===== config.mk =====
export PLATFORM = asap7
export DESIGN_NAME = baccarat_round_ctrl
export DESIGN_NICKNAME = d
export VERILOG_FILES = /design/src/rtl/baccarat_round_ctrl.sv
export SDC_FILE = /design/constraint.sdc
export NUM_CORES = 1
export LEC_CHECK = 0
export BUFFER_PORTS_ARGS = -buffer_cell BUFx2_ASAP7_75t_R
export CORE_MARGIN = 1
export CORE_UTILIZATION = 50
export CORNER = BC
export DETAILED_ROUTE_END_ITERATION = 12
export PLACE_DENSITY = 0.8
export SETUP_SLACK_MARGIN = 15.0
export SYNTH_ARGS = -nofsm -noshare
export SYNTH_HDL_FRONTEND = slang
export SYNTH_SLANG_ARGS = --single-unit

===== constraint.sdc =====
# times in ps, capacitances in fF
create_clock -name slow_clock -period 630 [get_ports slow_clock]
set_input_delay 63 -clock slow_clock [delete_from_list [all_inputs] [get_ports slow_clock]]
set_output_delay 63 -clock slow_clock [all_outputs]
set_load 2 [all_outputs]

===== src/rtl/baccarat_round_ctrl.sv =====
// Baccarat round sequencer: deals four cards, applies the third-card rules,
// scores both hands and holds endround high once the round is decided.
module baccarat_round_ctrl (
    input  logic       slow_clock,
    input  logic       reset,
    input  logic       step,
    input  logic [3:0] new_card,
    output logic [3:0] pcard1,
    output logic [3:0] pcard2,
    output logic [3:0] pcard3,
    output logic [3:0] dcard1,
    output logic [3:0] dcard2,
    output logic [3:0] dcard3,
    output logic [3:0] pscore,
    output logic [3:0] dscore,
    output logic       endround,
    output logic [3:0] o_dbg_state
);

    typedef enum logic [3:0] {
        S_P1   = 4'd0,
        S_D1   = 4'd1,
        S_P2   = 4'd2,
        S_D2   = 4'd3,
        S_CHK  = 4'd4,
        S_P3   = 4'd5,
        S_BCHK = 4'd6,
        S_D3   = 4'd7,
        S_END  = 4'd8
    } state_t;

    state_t     r_state;
    logic [3:0] r_pcard1, r_pcard2, r_pcard3;
    logic [3:0] r_dcard1, r_dcard2, r_dcard3;
    logic       r_endround;
    logic [3:0] w_ps, w_ds, w_t;
    logic       w_banker_draws;

    function automatic logic [3:0] card_val(input logic [3:0] c);
        return ((c >= 4'd1) && (c <= 4'd9)) ? c : 4'd0;
    endfunction

    // Sum is at most 27, so subtracting 10 or 20 once gives mod 10.
    function automatic logic [3:0] hand_score(input logic [3:0] a, input logic [3:0] b,
                                              input logic [3:0] c);
        logic [4:0] s;
        s = {1'b0, card_val(a)} + {1'b0, card_val(b)} + {1'b0, card_val(c)};
        if (s >= 5'd20)
            s = s - 5'd20;
        else if (s >= 5'd10)
            s = s - 5'd10;
        return s[3:0];
    endfunction

    assign w_ps = hand_score(r_pcard1, r_pcard2, r_pcard3);
    assign w_ds = hand_score(r_dcard1, r_dcard2, r_dcard3);
    assign w_t  = card_val(r_pcard3);

    always_comb begin
        w_banker_draws = 1'b0;
        case (w_ds)
            4'd0, 4'd1, 4'd2: w_banker_draws = 1'b1;
            4'd3:             w_banker_draws = (w_t != 4'd8);
            4'd4:             w_banker_draws = (w_t >= 4'd2) && (w_t <= 4'd7);
            4'd5:             w_banker_draws = (w_t >= 4'd4) && (w_t <= 4'd7);
            4'd6:             w_banker_draws = (w_t >= 4'd6) && (w_t <= 4'd7);
            default:          w_banker_draws = 1'b0;
        endcase
    end

    // step acts as the advance strobe: a card is consumed on every rising edge
    // where step=1 in a dealing state; CHK and BCHK proceed without it.
    always_ff @(posedge slow_clock) begin
        if (!reset) begin
            r_state    <= S_P1;
            r_pcard1   <= 4'd0;
            r_pcard2   <= 4'd0;
            r_pcard3   <= 4'd0;
            r_dcard1   <= 4'd0;
            r_dcard2   <= 4'd0;
            r_dcard3   <= 4'd0;
            r_endround <= 1'b0;
        end else begin
            case (r_state)
                S_P1: if (step) begin r_pcard1 <= new_card; r_state <= S_D1; end
                S_D1: if (step) begin r_dcard1 <= new_card; r_state <= S_P2; end
                S_P2: if (step) begin r_pcard2 <= new_card; r_state <= S_D2; end
                S_D2: if (step) begin r_dcard2 <= new_card; r_state <= S_CHK; end
                S_CHK: begin
                    if ((w_ps >= 4'd8) || (w_ds >= 4'd8)) begin
                        r_state    <= S_END;
                        r_endround <= 1'b1;
                    end else if (w_ps <= 4'd5) begin
                        r_state <= S_P3;
                    end else if (w_ds <= 4'd5) begin
                        r_state <= S_D3;
                    end else begin
                        r_state    <= S_END;
                        r_endround <= 1'b1;
                    end
                end
                S_P3: if (step) begin r_pcard3 <= new_card; r_state <= S_BCHK; end
                S_BCHK: begin
                    if (w_banker_draws) begin
                        r_state <= S_D3;
                    end else begin
                        r_state    <= S_END;
                        r_endround <= 1'b1;
                    end
                end
                S_D3: begin
                    if (step) begin
                        r_dcard3   <= new_card;
                        r_state    <= S_END;
                        r_endround <= 1'b1;
                    end
                end
                S_END: r_endround <= 1'b1;
                default: begin
                    r_state    <= S_P1;
                    r_endround <= 1'b0;
                end
            endcase
        end
    end

    assign pcard1      = r_pcard1;
    assign pcard2      = r_pcard2;
    assign pcard3      = r_pcard3;
    assign dcard1      = r_dcard1;
    assign dcard2      = r_dcard2;
    assign dcard3      = r_dcard3;
    assign pscore      = w_ps;
    assign dscore      = w_ds;
    assign endround    = r_endround;
    assign o_dbg_state = r_state;

endmodule


===== asap7_excerpts/config.mk =====
# From asap7/config.mk (excerpt)
# A value set with ?= is a default, which the design's own settings replace.
export DONT_USE_CELLS          = *x1p*_ASAP7* *xp*_ASAP7*
export DONT_USE_CELLS          += SDF* ICG*
export MIN_ROUTING_LAYER       ?= M2
export MIN_CLK_ROUTING_LAYER   ?= M4
export MAX_ROUTING_LAYER       ?= M7

===== asap7_excerpts/tech.lef =====
# From asap7/lef/asap7_tech_1x_201209.lef (excerpt)
LAYER M2
  TYPE ROUTING ;
  DIRECTION HORIZONTAL ;
  WIDTH 0.018 ;
  PITCH 0.045 0.036 ;
END M2
LAYER M3
  TYPE ROUTING ;
  DIRECTION VERTICAL ;
  PITCH 0.036 ;
  WIDTH 0.018 ;
END M3
LAYER M4
  TYPE ROUTING ;
  DIRECTION HORIZONTAL ;
  PITCH 0.048 ;
  WIDTH 0.024 ;
END M4
LAYER M5
  TYPE ROUTING ;
  DIRECTION VERTICAL ;
  PITCH 0.048 ;
  WIDTH 0.024 ;
END M5
LAYER M6
  TYPE ROUTING ;
  DIRECTION HORIZONTAL ;
  PITCH 0.064 ;
  WIDTH 0.032 ;
END M6
LAYER M7
  TYPE ROUTING ;
  DIRECTION VERTICAL ;
  PITCH 0.064 ;
  WIDTH 0.032 ;
  TYPE ROUTING ;
  DIRECTION VERTICAL ;
END M7
# From asap7/lef/asap7sc7p5t_28_R_1x_220121a.lef (excerpt)
SITE asap7sc7p5t
  CLASS CORE ;
  SIZE 0.054 BY 0.270 ;
END asap7sc7p5t

===== asap7_excerpts/setRC.tcl =====
# From asap7/setRC.tcl (excerpt)
# kohm/um and fF/um, for estimates until the routed wires are extracted.
set_layer_rc -layer M2 -resistance 4.62311E-02 -capacitance 1.84542E-01
set_layer_rc -layer M3 -resistance 3.63251E-02 -capacitance 1.53955E-01
set_layer_rc -layer M4 -resistance 2.03083E-02 -capacitance 1.89434E-01
set_layer_rc -layer M5 -resistance 1.93005E-02 -capacitance 1.71593E-01
set_layer_rc -layer M6 -resistance 1.18619E-02 -capacitance 1.76146E-01
set_layer_rc -layer M7 -resistance 1.25311E-02 -capacitance 1.47030E-01
set_wire_rc -signal -resistance 3.23151E-02 -capacitance 1.73323E-01
set_wire_rc -clock -resistance 5.13971E-02 -capacitance 1.44549E-01

===== asap7_excerpts/cells.lib =====
/* Parts of the Liberty data used for synthesis and timing (excerpt, values as in the source).
   Cells: for some kinds of gate, the type with the most total area after synthesis of run 1. Some
   cells of the worst setup path after layout of run 1 are included. Some of that path's arcs have
   their delay table, with only the index points near the path's slews and loads. Of an arc's
   conditions, only those that set its delay on the path are kept. The other tables are samples, cut
   to their first index points. All files have the units and conditions of the first. Other cells,
   attributes and tables are omitted. */
/* asap7/lib/NLDM/asap7sc7p5t_INVBUF_RVT_FF_nldm_220122.lib.gz */
library (asap7sc7p5t_INVBUF_RVT_FF_nldm_211120) {
  delay_model : table_lookup;
  capacitive_load_unit (1,ff);
  leakage_power_unit : "1pW";
  time_unit : "1ps";
  voltage_unit : "1V";
  nom_temperature : 0;
  nom_voltage : 0.77;
  operating_conditions (PVT_0P77V_0C) {
    process : 1;
    temperature : 0;
    voltage : 0.77;
  }
  lu_table_template (delay_template_7x7_x1) {
    variable_1 : input_net_transition;
    variable_2 : total_output_net_capacitance;
  }
  cell (BUFx2_ASAP7_75t_R) {
    area : 0.0729;
    pin (Y) {
      direction : output;
      function : "A";
      timing () {
        related_pin : "A";
        timing_sense : positive_unate;
        timing_type : combinational;
        cell_fall (delay_template_7x7_x1) {
          index_1 ("5, 10, 20");
          index_2 ("1.44, 2.88, 5.76");
          values ( \
            "13.3951, 15.6055, 19.421", \
            "15.033, 17.2451, 21.0313", \
            "18.1586, 20.3794, 24.1683" \
          );
        }
      }
    }
    pin (A) {
      direction : input;
      capacitance : 0.577042;
    }
  }
}
/* asap7/lib/NLDM/asap7sc7p5t_OA_RVT_FF_nldm_211120.lib.gz */
library (asap7sc7p5t_OA_RVT_FF_nldm_211120) {
  lu_table_template (delay_template_7x7_x1) {
    variable_1 : input_net_transition;
    variable_2 : total_output_net_capacitance;
  }
  cell (OA211x2_ASAP7_75t_R) {
    area : 0.11664;
    leakage_power () {
      value : 109.87;
    }
    pin (Y) {
      direction : output;
      function : "(A1 * B * C) + (A2 * B * C)";
    }
    pin (A1) {
      direction : input;
      capacitance : 0.541166;
    }
    pin (A2) {
      direction : input;
      capacitance : 0.570419;
    }
    pin (B) {
      direction : input;
      capacitance : 0.437017;
    }
    pin (C) {
      direction : input;
      capacitance : 0.447261;
    }
  }
  cell (OA21x2_ASAP7_75t_R) {
    area : 0.10206;
    pin (Y) {
      direction : output;
      function : "(A1 * B) + (A2 * B)";
      timing () {
        related_pin : "A1";
        timing_sense : positive_unate;
        timing_type : combinational;
        cell_fall (delay_template_7x7_x1) {
          index_1 ("20, 40, 80");
          index_2 ("1.44, 2.88");
          values ( \
            "20.2547, 22.7275", \
            "23.7309, 26.284", \
            "29.0106, 31.7012" \
          );
        }
      }
    }
    pin (A1) {
      direction : input;
      capacitance : 0.618357;
    }
    pin (A2) {
      direction : input;
      capacitance : 0.64849;
    }
    pin (B) {
      direction : input;
      capacitance : 0.636321;
    }
  }
}
/* asap7/lib/NLDM/asap7sc7p5t_SIMPLE_RVT_FF_nldm_211120.lib.gz */
library (asap7sc7p5t_SIMPLE_RVT_FF_nldm_250407) {
  lu_table_template (delay_template_7x7) {
    variable_1 : input_net_transition;
    variable_2 : total_output_net_capacitance;
  }
  cell (AND2x2_ASAP7_75t_R) {
    area : 0.08748;
    pin (Y) {
      direction : output;
      function : "(A * B)";
      timing () {
        related_pin : "A";
        timing_sense : positive_unate;
        timing_type : combinational;
        cell_fall (delay_template_7x7) {
          index_1 ("10, 20");
          index_2 ("1.44, 2.88, 5.76");
          values ( \
            "16.4898, 18.7461, 22.5859", \
            "19.8157, 22.0731, 25.917" \
          );
        }
      }
    }
    pin (A) {
      direction : input;
      capacitance : 0.565527;
    }
    pin (B) {
      direction : input;
      capacitance : 0.577011;
    }
  }
  cell (FAx1_ASAP7_75t_R) {
    area : 0.20412;
    pin (CON) {
      direction : output;
      function : "(!A * !B) + (!A * !CI) + (!B * !CI)";
    }
    pin (SN) {
      direction : output;
      function : "(A * B * !CI) + (A * !B * CI) + (!A * B * CI) + (!A * !B * !CI)";
      timing () {
        related_pin : "A";
        timing_sense : positive_unate;
        timing_type : combinational;
        when : "(B * !CI)";
        cell_fall (delay_template_7x7) {
          index_1 ("5, 10");
          index_2 ("1.44, 2.88, 5.76, 11.52");
          values ( \
            "35.9573, 53.8866, 89.5446, 160.719", \
            "37.3191, 55.275, 90.941, 162.141" \
          );
        }
      }
    }
    pin (A) {
      direction : input;
      capacitance : 2.04328;
    }
    pin (B) {
      direction : input;
      capacitance : 2.24198;
    }
    pin (CI) {
      direction : input;
      capacitance : 1.65129;
    }
  }
  cell (NAND2x1_ASAP7_75t_R) {
    area : 0.08748;
    cell_leakage_power : 73.0228;
    leakage_power () {
      value : 73.0228;
    }
    pin (Y) {
      direction : output;
      function : "(!A) + (!B)";
      timing () {
        related_pin : "A";
        timing_sense : negative_unate;
        timing_type : combinational;
        cell_rise (delay_template_7x7) {
          index_1 ("160, 320");
          index_2 ("1.44, 2.88");
          values ( \
            "37.2873, 46.4897", \
            "54.009, 65.6682" \
          );
        }
      }
    }
    pin (A) {
      direction : input;
      capacitance : 1.07898;
    }
    pin (B) {
      direction : input;
      capacitance : 1.08055;
    }
  }
  cell (NOR2x1_ASAP7_75t_R) {
    area : 0.08748;
    pin (Y) {
      direction : output;
      function : "(!A * !B)";
      timing () {
        related_pin : "B";
        timing_sense : negative_unate;
        timing_type : combinational;
        cell_fall (delay_template_7x7) {
          index_1 ("20, 40, 80, 160");
          index_2 ("1.44, 2.88");
          values ( \
            "11.4265, 15.6103", \
            "14.5169, 20.0074", \
            "18.6409, 25.8586", \
            "24.149, 33.5791" \
          );
        }
      }
    }
    pin (A) {
      direction : input;
      capacitance : 1.08944;
    }
    pin (B) {
      direction : input;
      capacitance : 1.10419;
    }
  }
}
/* asap7/lib/NLDM/asap7sc7p5t_SEQ_RVT_FF_nldm_220123.lib */
library (asap7sc7p5t_SEQ_RVT_FF_nldm_220123) {
  lu_table_template (delay_template_7x7) {
    variable_1 : input_net_transition;
    variable_2 : total_output_net_capacitance;
  }
  power_lut_template (passive_power_template_7x1) {
    variable_1 : input_transition_time;
  }
  cell (DFFHQNx1_ASAP7_75t_R) {
    area : 0.2916;
    leakage_power () {
      value : 150.698;
    }
    pin (QN) {
      direction : output;
      function : "IQN";
      timing () {
        related_pin : "CLK";
        timing_sense : non_unate;
        timing_type : rising_edge;
        cell_rise (delay_template_7x7) {
          index_1 ("20, 40");
          index_2 ("2.88, 5.76");
          values ( \
            "46.6707, 55.7888", \
            "50.3807, 59.4977" \
          );
        }
      }
    }
    pin (CLK) {
      direction : input;
      capacitance : 0.52201;
      internal_power () {
        when : "(!D * !QN)";
        fall_power (passive_power_template_7x1) {
          index_1 ("5, 10, 20");
          values ( \
            "0.729938, 0.724046, 0.718802" \
          );
        }
      }
    }
    pin (D) {
      direction : input;
      capacitance : 0.62135;
    }
    ff (IQN,IQNN) {
      clocked_on : "CLK";
      next_state : "!D";
    }
  }
}

---- Use of the excerpt's cells after synthesis of run 1 ----
instances and area
  library cell                   number  total area (µm²)
  DFFHQNx1                       29      8.456
  NAND2x1                        39      3.412
  OA211x2                        28      3.266
  FAx1                           10      2.041
  AND2x2                         17      1.487
  OA21x2                         7       0.714
  BUFx2                          9       0.656
  NOR2x1                         6       0.525
  types not in the excerpt (36)  156     14.784
  all cells                      301     35.342

---- Cell delays on the worst setup path of the routed design of run 1 ----
Loads are pin plus wire capacitance. Wire resistance can move a delay away from a plain table lookup.
launch
  path kind ............................... register -> output
  launch clock arrival .................... 38.0 ps
arcs
  library cell  pins       edge in and out  wire delay to the input (ps)  input transition (ps)  fanout  load (fF)  cell delay (ps)
  DFFHQNx1      CLK -> QN  rise -> rise     0.0                           23.2                   3       3.03       47.7
  INVx1         A -> Y     rise -> fall     0.2                           27.0                   2       1.18       10.1
  AND2x2        A -> Y     fall -> fall     0.0                           12.2                   1       2.22       18.3
  FAx1          A -> SN    fall -> fall     0.2                           10.0                   4       3.91       67.1
  INVx1         A -> Y     fall -> rise     0.5                           80.3                   1       2.39       26.0
  FAx1          B -> SN    rise -> fall     0.2                           32.6                   9       9.28       137.5
  NAND2x1       A -> Y     fall -> rise     0.8                           183.3                  2       1.87       42.5
  NOR2x1        B -> Y     rise -> fall     0.1                           44.8                   2       2.02       17.2
  OA21x2        A1 -> Y    fall -> fall     0.2                           20.7                   2       1.94       21.2
  OR3x1         C -> Y     fall -> fall     0.1                           10.0                   1       0.60       20.2
  BUFx2         A -> Y     fall -> fall     0.0                           8.5                    1       2.13       15.5
at the end point
  data arrival time ....................... 463.8 ps
  data required time ...................... 567.0 ps
  slack ................................... 103.2 ps

==> results of run 1 <==
-- layer usage --
layer	part of all wire, %	vias up	GRT usage, %
M7	0	-	0
M6	0	0	0
M5	2.3	0	1.38
M4	8.6	29	3.10
M3	53	147	17.2
M2	36	1467	16.8
M1	-	1057	-
-- cells by family (layout without fill, tap and decap cells) --
kind of cell / after synthesis / count (layout) / synth area share, %
adder cells (fa/ha/maj): 10 / 10 / 5.78
AO/OA/AOI/OAI: 72 / 72 / 24.4
AND/OR/NAND/NOR: 115 / 115 / 30.5
flip-flops: 29 / 29 / 23.9
buffers and inverters: 64 / 100 / 10.2
XOR/XNOR: 11 / 11 / 5.16
-- power by group through the flow --
| stage | Clock [mW] | Sequential [mW] | Combinational, mW |
|---|---|---|---|
| final | 0.0641 | 0.0869 | 0.116 |
| after global routing | 0.0660 | 0.0875 | 0.122 |
| after CTS | 0.0642 | 0.0869 | 0.117 |
| after detailed placement | 0 | 0.0897 | 0.116 |
| after global placement | 0 | 0.0896 | 0.115 |
| after floorplan | 0 | 0.0859 | 0.103 |
-- area by class of cell --
type                       instances  area share, %
multi-input combinational        208           58.5
sequential                        29           21.2
timing repair buffer              43           7.88
inverter                          49           5.49
tap                               60           4.40
clock buffer                       7           2.31
clock inverter                     1          0.183
-- cells in the mapped netlist (all sizes together) --
| master | count |
|---|---|
| XNOR2 | 6 |
| OA31 | 2 |
| XOR2 | 5 |
| AND3 | 14 |
| NOR3 | 2 |
| OR3 | 13 |
| OA222 | 1 |
| AO221 | 1 |
| OA21 | 7 |
| INV | 49 |
| NAND2 | 40 |
| AO21 | 17 |
| OAI22 | 1 |
| FA | 10 |
| OR4 | 4 |
| OAI21 | 4 |
| BUF | 15 |
| DFFHQN | 29 |
| NOR2 | 6 |
| AND2 | 19 |
| AND4 | 6 |
| AOI22 | 1 |
| OR2 | 7 |
| OR5 | 1 |
| AO22 | 1 |
| AO211 | 1 |
| AOI221 | 1 |
| AND5 | 1 |
| AO31 | 2 |
| OA211 | 28 |
| AO32 | 1 |
| AOI21 | 4 |
| NAND3 | 2 |
-- cells in the final DEF, fill, tap and decap left out, drive strengths merged, types with 7 or more instances in the layout --
cell,n
AND2,19
AND3,14
AO21,17
BUF,50
DFFHQN,29
FA,10
INV,50
NAND2,40
OA21,7
OA211,28
OR2,7
OR3,13
-- per-stage QoR --
| step | cells | total power [mW] | util (%) | hold slack [ps] |
|---|---|---|---|---|
| 2_1_floorplan | 301 | 0.189 | - | 55.5 |
| 3_3_place_gp | 389 | 0.205 | 57.2 | 56.4 |
| 3_5_place_dp | 389 | 0.206 | 57.2 | 56.8 |
| 4_1_cts | 397 | 0.268 | 58.7 | 48.9 |
| 5_1_grt | 397 | 0.275 | 58.7 | 47.9 |
| 6_report | 397 | 0.267 | 58.7 | 49.0 |
-- worst max path at each step --
stage                                  endpoint                   start  slack (ps)  depth (start not counted)
after floorplan           endround$_SDFFE_PN0P_  pcard3[1]$_SDFFE_PN0P_         250                         13
after global placement                dscore[1]  dcard2[2]$_SDFFE_PN0P_         159                         10
after detailed placement              dscore[1]  dcard1[2]$_SDFFE_PN0P_         148                         10
after CTS                             dscore[1]  dcard2[2]$_SDFFE_PN0P_         103                         10
after global routing                  dscore[1]  dcard1[2]$_SDFFE_PN0P_          86                         10
final                                 dscore[1]  dcard1[2]$_SDFFE_PN0P_         103                         10
-- registers in the layout, summed over array words and instances, names as in the netlist --
signal       flops
pcard3           4
dcard2           4
dcard3           4
endround         1
dcard1           4
pcard1           4
pcard2           4
o_dbg_state      4
==> results.toml, run 1 <==
[status]
outcome = "finished, final reports clean"

[yosys]
yosys-top-cells-area = "DFFHQNx1 (24%), NAND2x1 (9.7%), OA211x2 (9.2%), FAx1 (5.8%), INVx1 (5.7%)"
ys_seq_area_share_pct = 23.9
ys_warn_count = 1
synth_area_um2 = 35.3
avgSynthCellArea_um2 = 0.117
syn_nets = 318
synth_seq_cells = 29
synth_top_cell_by_area = "DFFHQNx1"
synth_cell_type_count = 44
syn_inst = 301
synth_top_area_share_pct = 23.9

[critical_path]
crit_type = "register to output port"
critPathMaxFanout = 9
critical_path_buf_inv_count = 3
crit_family = "adder cells"
end_kind = "output port"
rr_worst_depth = 12
arrival_ps = 464
crit_chain = "INVx1 -> AND2x2 -> FAx1 -> INVx1 -> FAx1 -> NAND2x1 -> NOR2x1 -> OA21x2 -> OR3x1 -> BUFx2"
rr_startpoint = "dcard1[2]$_SDFFE_PN0P_"
regToRegEndpoint = "endround$_SDFFE_PN0P_"
critical_path_required_ps = 567
rrSetupSlack_ps = 152
slowest_delay_ps = 138
crit_path_start_kind = "register"
slowest_stage = "FAx1"

[clock_network]
cts_root_buf = "BUFx2"
numCtsBuffers = 5
cts_tree = "built"
cts_hold_buf = 0
htreeDepth = 2
post-cts-setup-buffers = 0
cts.sinks = 29
clk_pin_slew_ps = 23
clk_path_buf_depth = 2
ctsResizeCount = 0
insertion_delay_ps = 38

[drt]
vias = 2700
routed_wl_um = 689
vias_per_cell = 6.80
wl_per_cell_um = 1.74
drt_first_iter_violations = 66
drtPass1Iterations = 4
routed-wl-m4_um = 59
dr_wl_m3_um = 364
drt-m2-wl_um = 249
drtAntennaViolNets = 0
drc_errors = 0

[hold_path]
whs_endpoint = "dcard1[3]$_SDFFE_PN0P_"
whs_path_depth = 2
min_from = "new_card[3]"
worstHoldPathType = "input pin to register"

[finish]
antenna_cells = 0
drive_above_1_share_pct = 39.5
multi_input_area_um2 = 23.3
areaGrowthSynthToFinish_pct = 12.6
regArea_um2 = 8.46
design_area_um2 = 39.8
n_fill_cell = 381
final_nets = 353

[floorplanning]
ios = 44
die_x_um = 10.4
start_util_pct = 52.1
core_um2 = 67.8
fp.dieH_um = 10.4
core.rowCount = 30
die_area_um2 = 108

[timing]
hold_viol_final = 0
slew_headroom_pct = 40.8
rsz0062_at_grt = "false"
fin_crit_sh_pct = 83.6
max_freq_ghz = 1.90
skew_ps = 3.00
final.setup.tns_ps = 0
min_period_ps = 527
drv_slew = 0
setup_slack_ps = 103
worst_pin_slew_ps = 190
finalSetupViolations = 0

[power]
p_clk_share_pct = 24.0
pwr-share-comb_pct = 43.5
p_per_area_mw_per_mm2 = 6720
total_leakage_power_nw = 27.4
pwr-share-seq_pct = 32.5
ir_drop_v = 0.00158
swShare_pct = 37.1
power.net_switching_mw = 0.0992
p_int_mw = 0.168

[global_route]
grt_pass1_wl_mm = 1.15
grt_start_max_net_pins = 30
first_global_vias = 2560
grt.overflow.total = 0
track_usage_pct = 7.97

[place]
dp_hpwl_um = 549
pre_cts_slack_ps = 148
placed_cell_area_um2 = 38.8
port_buffers = 43
routabilityCongestion = 0.577

[job]
drv_cap = 0
No activity file was read; power rests on OpenSTA's default activity.
==> inputs of run 2 (changes only) <==
Settings changed: PLACE_DENSITY 0.8 to 0.83.
Clock period 630 ps to 440 ps, I/O delays scaled along.
==> run 2 against run 1 <==
Effect of this change:
- highest routed layer unchanged
- clock skew up 0.22 ps
- cell count up 1.5%
- critical path depth up 2
- critical endpoint is now dscore[3]
- sequential power up 44%
- largest power group unchanged
- flip-flop and latch count unchanged
- global-route usage down 0.24 points
- count of clock-buffer cells in the layout down 1
- combinational power up 48%
- utilization up 0.43 points
- largest cell class unchanged
- die area unchanged
==> results.toml, run 2 (synthesized netlist as in run 1, its figures left out) <==
[timing]
drv_slew = 0
rsz0062_at_grt = "false"
min_period_ps = 408
setup_slack_ps = 31.5
finalSetupViolations = 0
fin_crit_sh_pct = 92.8
hold_ws_ps = 31.1
hold_viol_final = 0
max_freq_ghz = 2.45
slew_headroom_pct = 74.2
final.setup.tns_ps = 0
skew_ps = 3.21
worst_pin_slew_ps = 82.5

[finish]
final_nets = 360
areaGrowthSynthToFinish_pct = 13.4
design_area_um2 = 40.1
n_fill_cell = 385
stdcell_count = 403
final_core_util_pct = 59.1
drive_above_1_share_pct = 40.5
layout_common_cells = "BUFx2 (48), INVx1 (46), NAND2x1 (39)"
layout_commonest_cell = "BUFx2"
antenna_cells = 0

[place]
routabilityCongestion = 0.590
dp_hpwl_um = 545
pre_cts_slack_ps = 39.0
port_buffers = 43
placed_cell_area_um2 = 38.9
post-place-cells = 390

[critical_path]
slowest_delay_ps = 55
crit_family = "adder cells"
crit_chain = "INVx1 -> AND2x2 -> FAx1 -> INVx1 -> AND2x2 -> FAx1 -> BUFx3 -> AND3x1 -> NAND2x2 -> AND2x4 -> INVx2 -> BUFx2"
critical_path_required_ps = 396
crit_type = "register to output port"
slowest_stage = "FAx1"
arrival_ps = 364
crit_path_start_kind = "register"
critical_path_buf_inv_count = 5
critPathMaxFanout = 7
end_kind = "output port"

[drt]
vias_per_cell = 6.72
dr_wl_m3_um = 358
routed-wl-m4_um = 60
drtPass1Iterations = 2
routed_wl_um = 679
vias = 2709
drc_errors = 0
drt_first_iter_violations = 96
wl_per_cell_um = 1.68
drt-m2-wl_um = 244
drtAntennaViolNets = 0

[floorplanning]
fp.dieH_um = 10.4
ios = 44
die_area_um2 = 108
core.rowCount = 30
start_util_pct = 52.1
core_um2 = 67.8
die_x_um = 10.4

[power]
total_leakage_power_nw = 28.0
pwr-share-seq_pct = 34.2
power_mw = 0.364
pwr-share-comb_pct = 47.3
power.net_switching_mw = 0.139
p_per_area_mw_per_mm2 = 9080
ir_drop_v = 0.00187
p_int_mw = 0.225
p_clk_share_pct = 18.5
swShare_pct = 38.1

[global_route]
track_usage_pct = 7.73
grt_start_max_net_pins = 30
first_global_vias = 2516
grt.overflow.total = 0
grt_pass1_wl_mm = 1.12

[clock_network]
numCtsBuffers = 5
clk_pin_slew_ps = 22
insertion_delay_ps = 37
cts_root_buf = "BUFx2"
cts_hold_buf = 0
htreeDepth = 2
cts_tree = "built"
clk_path_buf_depth = 2
cts.sinks = 29

[status]
outcome = "finished, final reports clean"

[job]
drv_cap = 0

[hold_path]
worstHoldPathType = "input pin to register"
-- run 2: path summary, 6_finish.rpt --
kind	startpoint	end	slack [ps]	cells past startpoint
setup reg to reg	pcard3[2]$_SDFFE_PN0P_	endround$_SDFFE_PN0P_	59	11
hold / removal	new_card[2]	dcard3[2]$_SDFFE_PN0P_	31	2
setup / recovery	dcard2[1]$_SDFFE_PN0P_	dscore[3]	32	12
hold reg to reg	pcard2[0]$_SDFFE_PN0P_	pcard2[0]$_SDFFE_PN0P_	57	2
-- run 2: what timing repair did --
action | in CTS | in global routing
resized for setup | 0 | 0
pin swaps | 1 | 2
hold endpoints to repair | 0 | 0
setup endpoints to repair | 1 | 5
setup buffers | 2 | 4
-- run 2: final cells by class --
| cell class | instances | area, µm² | share of cell area, % |
|---|---|---|---|
| clock buffer | 6 | 0.598 | 1.49 |
| timing repair buffer | 50 | 3.75 | 9.35 |
| multi-input combinational | 208 | 23.3 | 58.1 |
| inverter | 49 | 2.19 | 5.45 |
| tap | 60 | 1.75 | 4.36 |
| sequential | 29 | 8.46 | 21.1 |
| clock inverter | 1 | 0.0729 | 0.182 |
-- run 2: layer usage --
layer | GRT usage (%) | vias up | part of all wire [%]
M1 | - | 1069 | -
M2 | 16.9 | 1464 | 36
M3 | 16.2 | 145 | 53
M4 | 2.77 | 31 | 8.8
M5 | 1.50 | 0 | 2.4
M6 | 0 | 0 | 0
M7 | 0 | - | 0
-- run 2: power groups by stage --
stage	clock network (mW)	registers (mW)	logic (mW)
after floorplan	0	0.123	0.148
after global placement	0	0.128	0.165
after detailed placement	0	0.128	0.167
after CTS	0.0681	0.124	0.169
after global routing	0.0710	0.125	0.180
final	0.0675	0.125	0.172
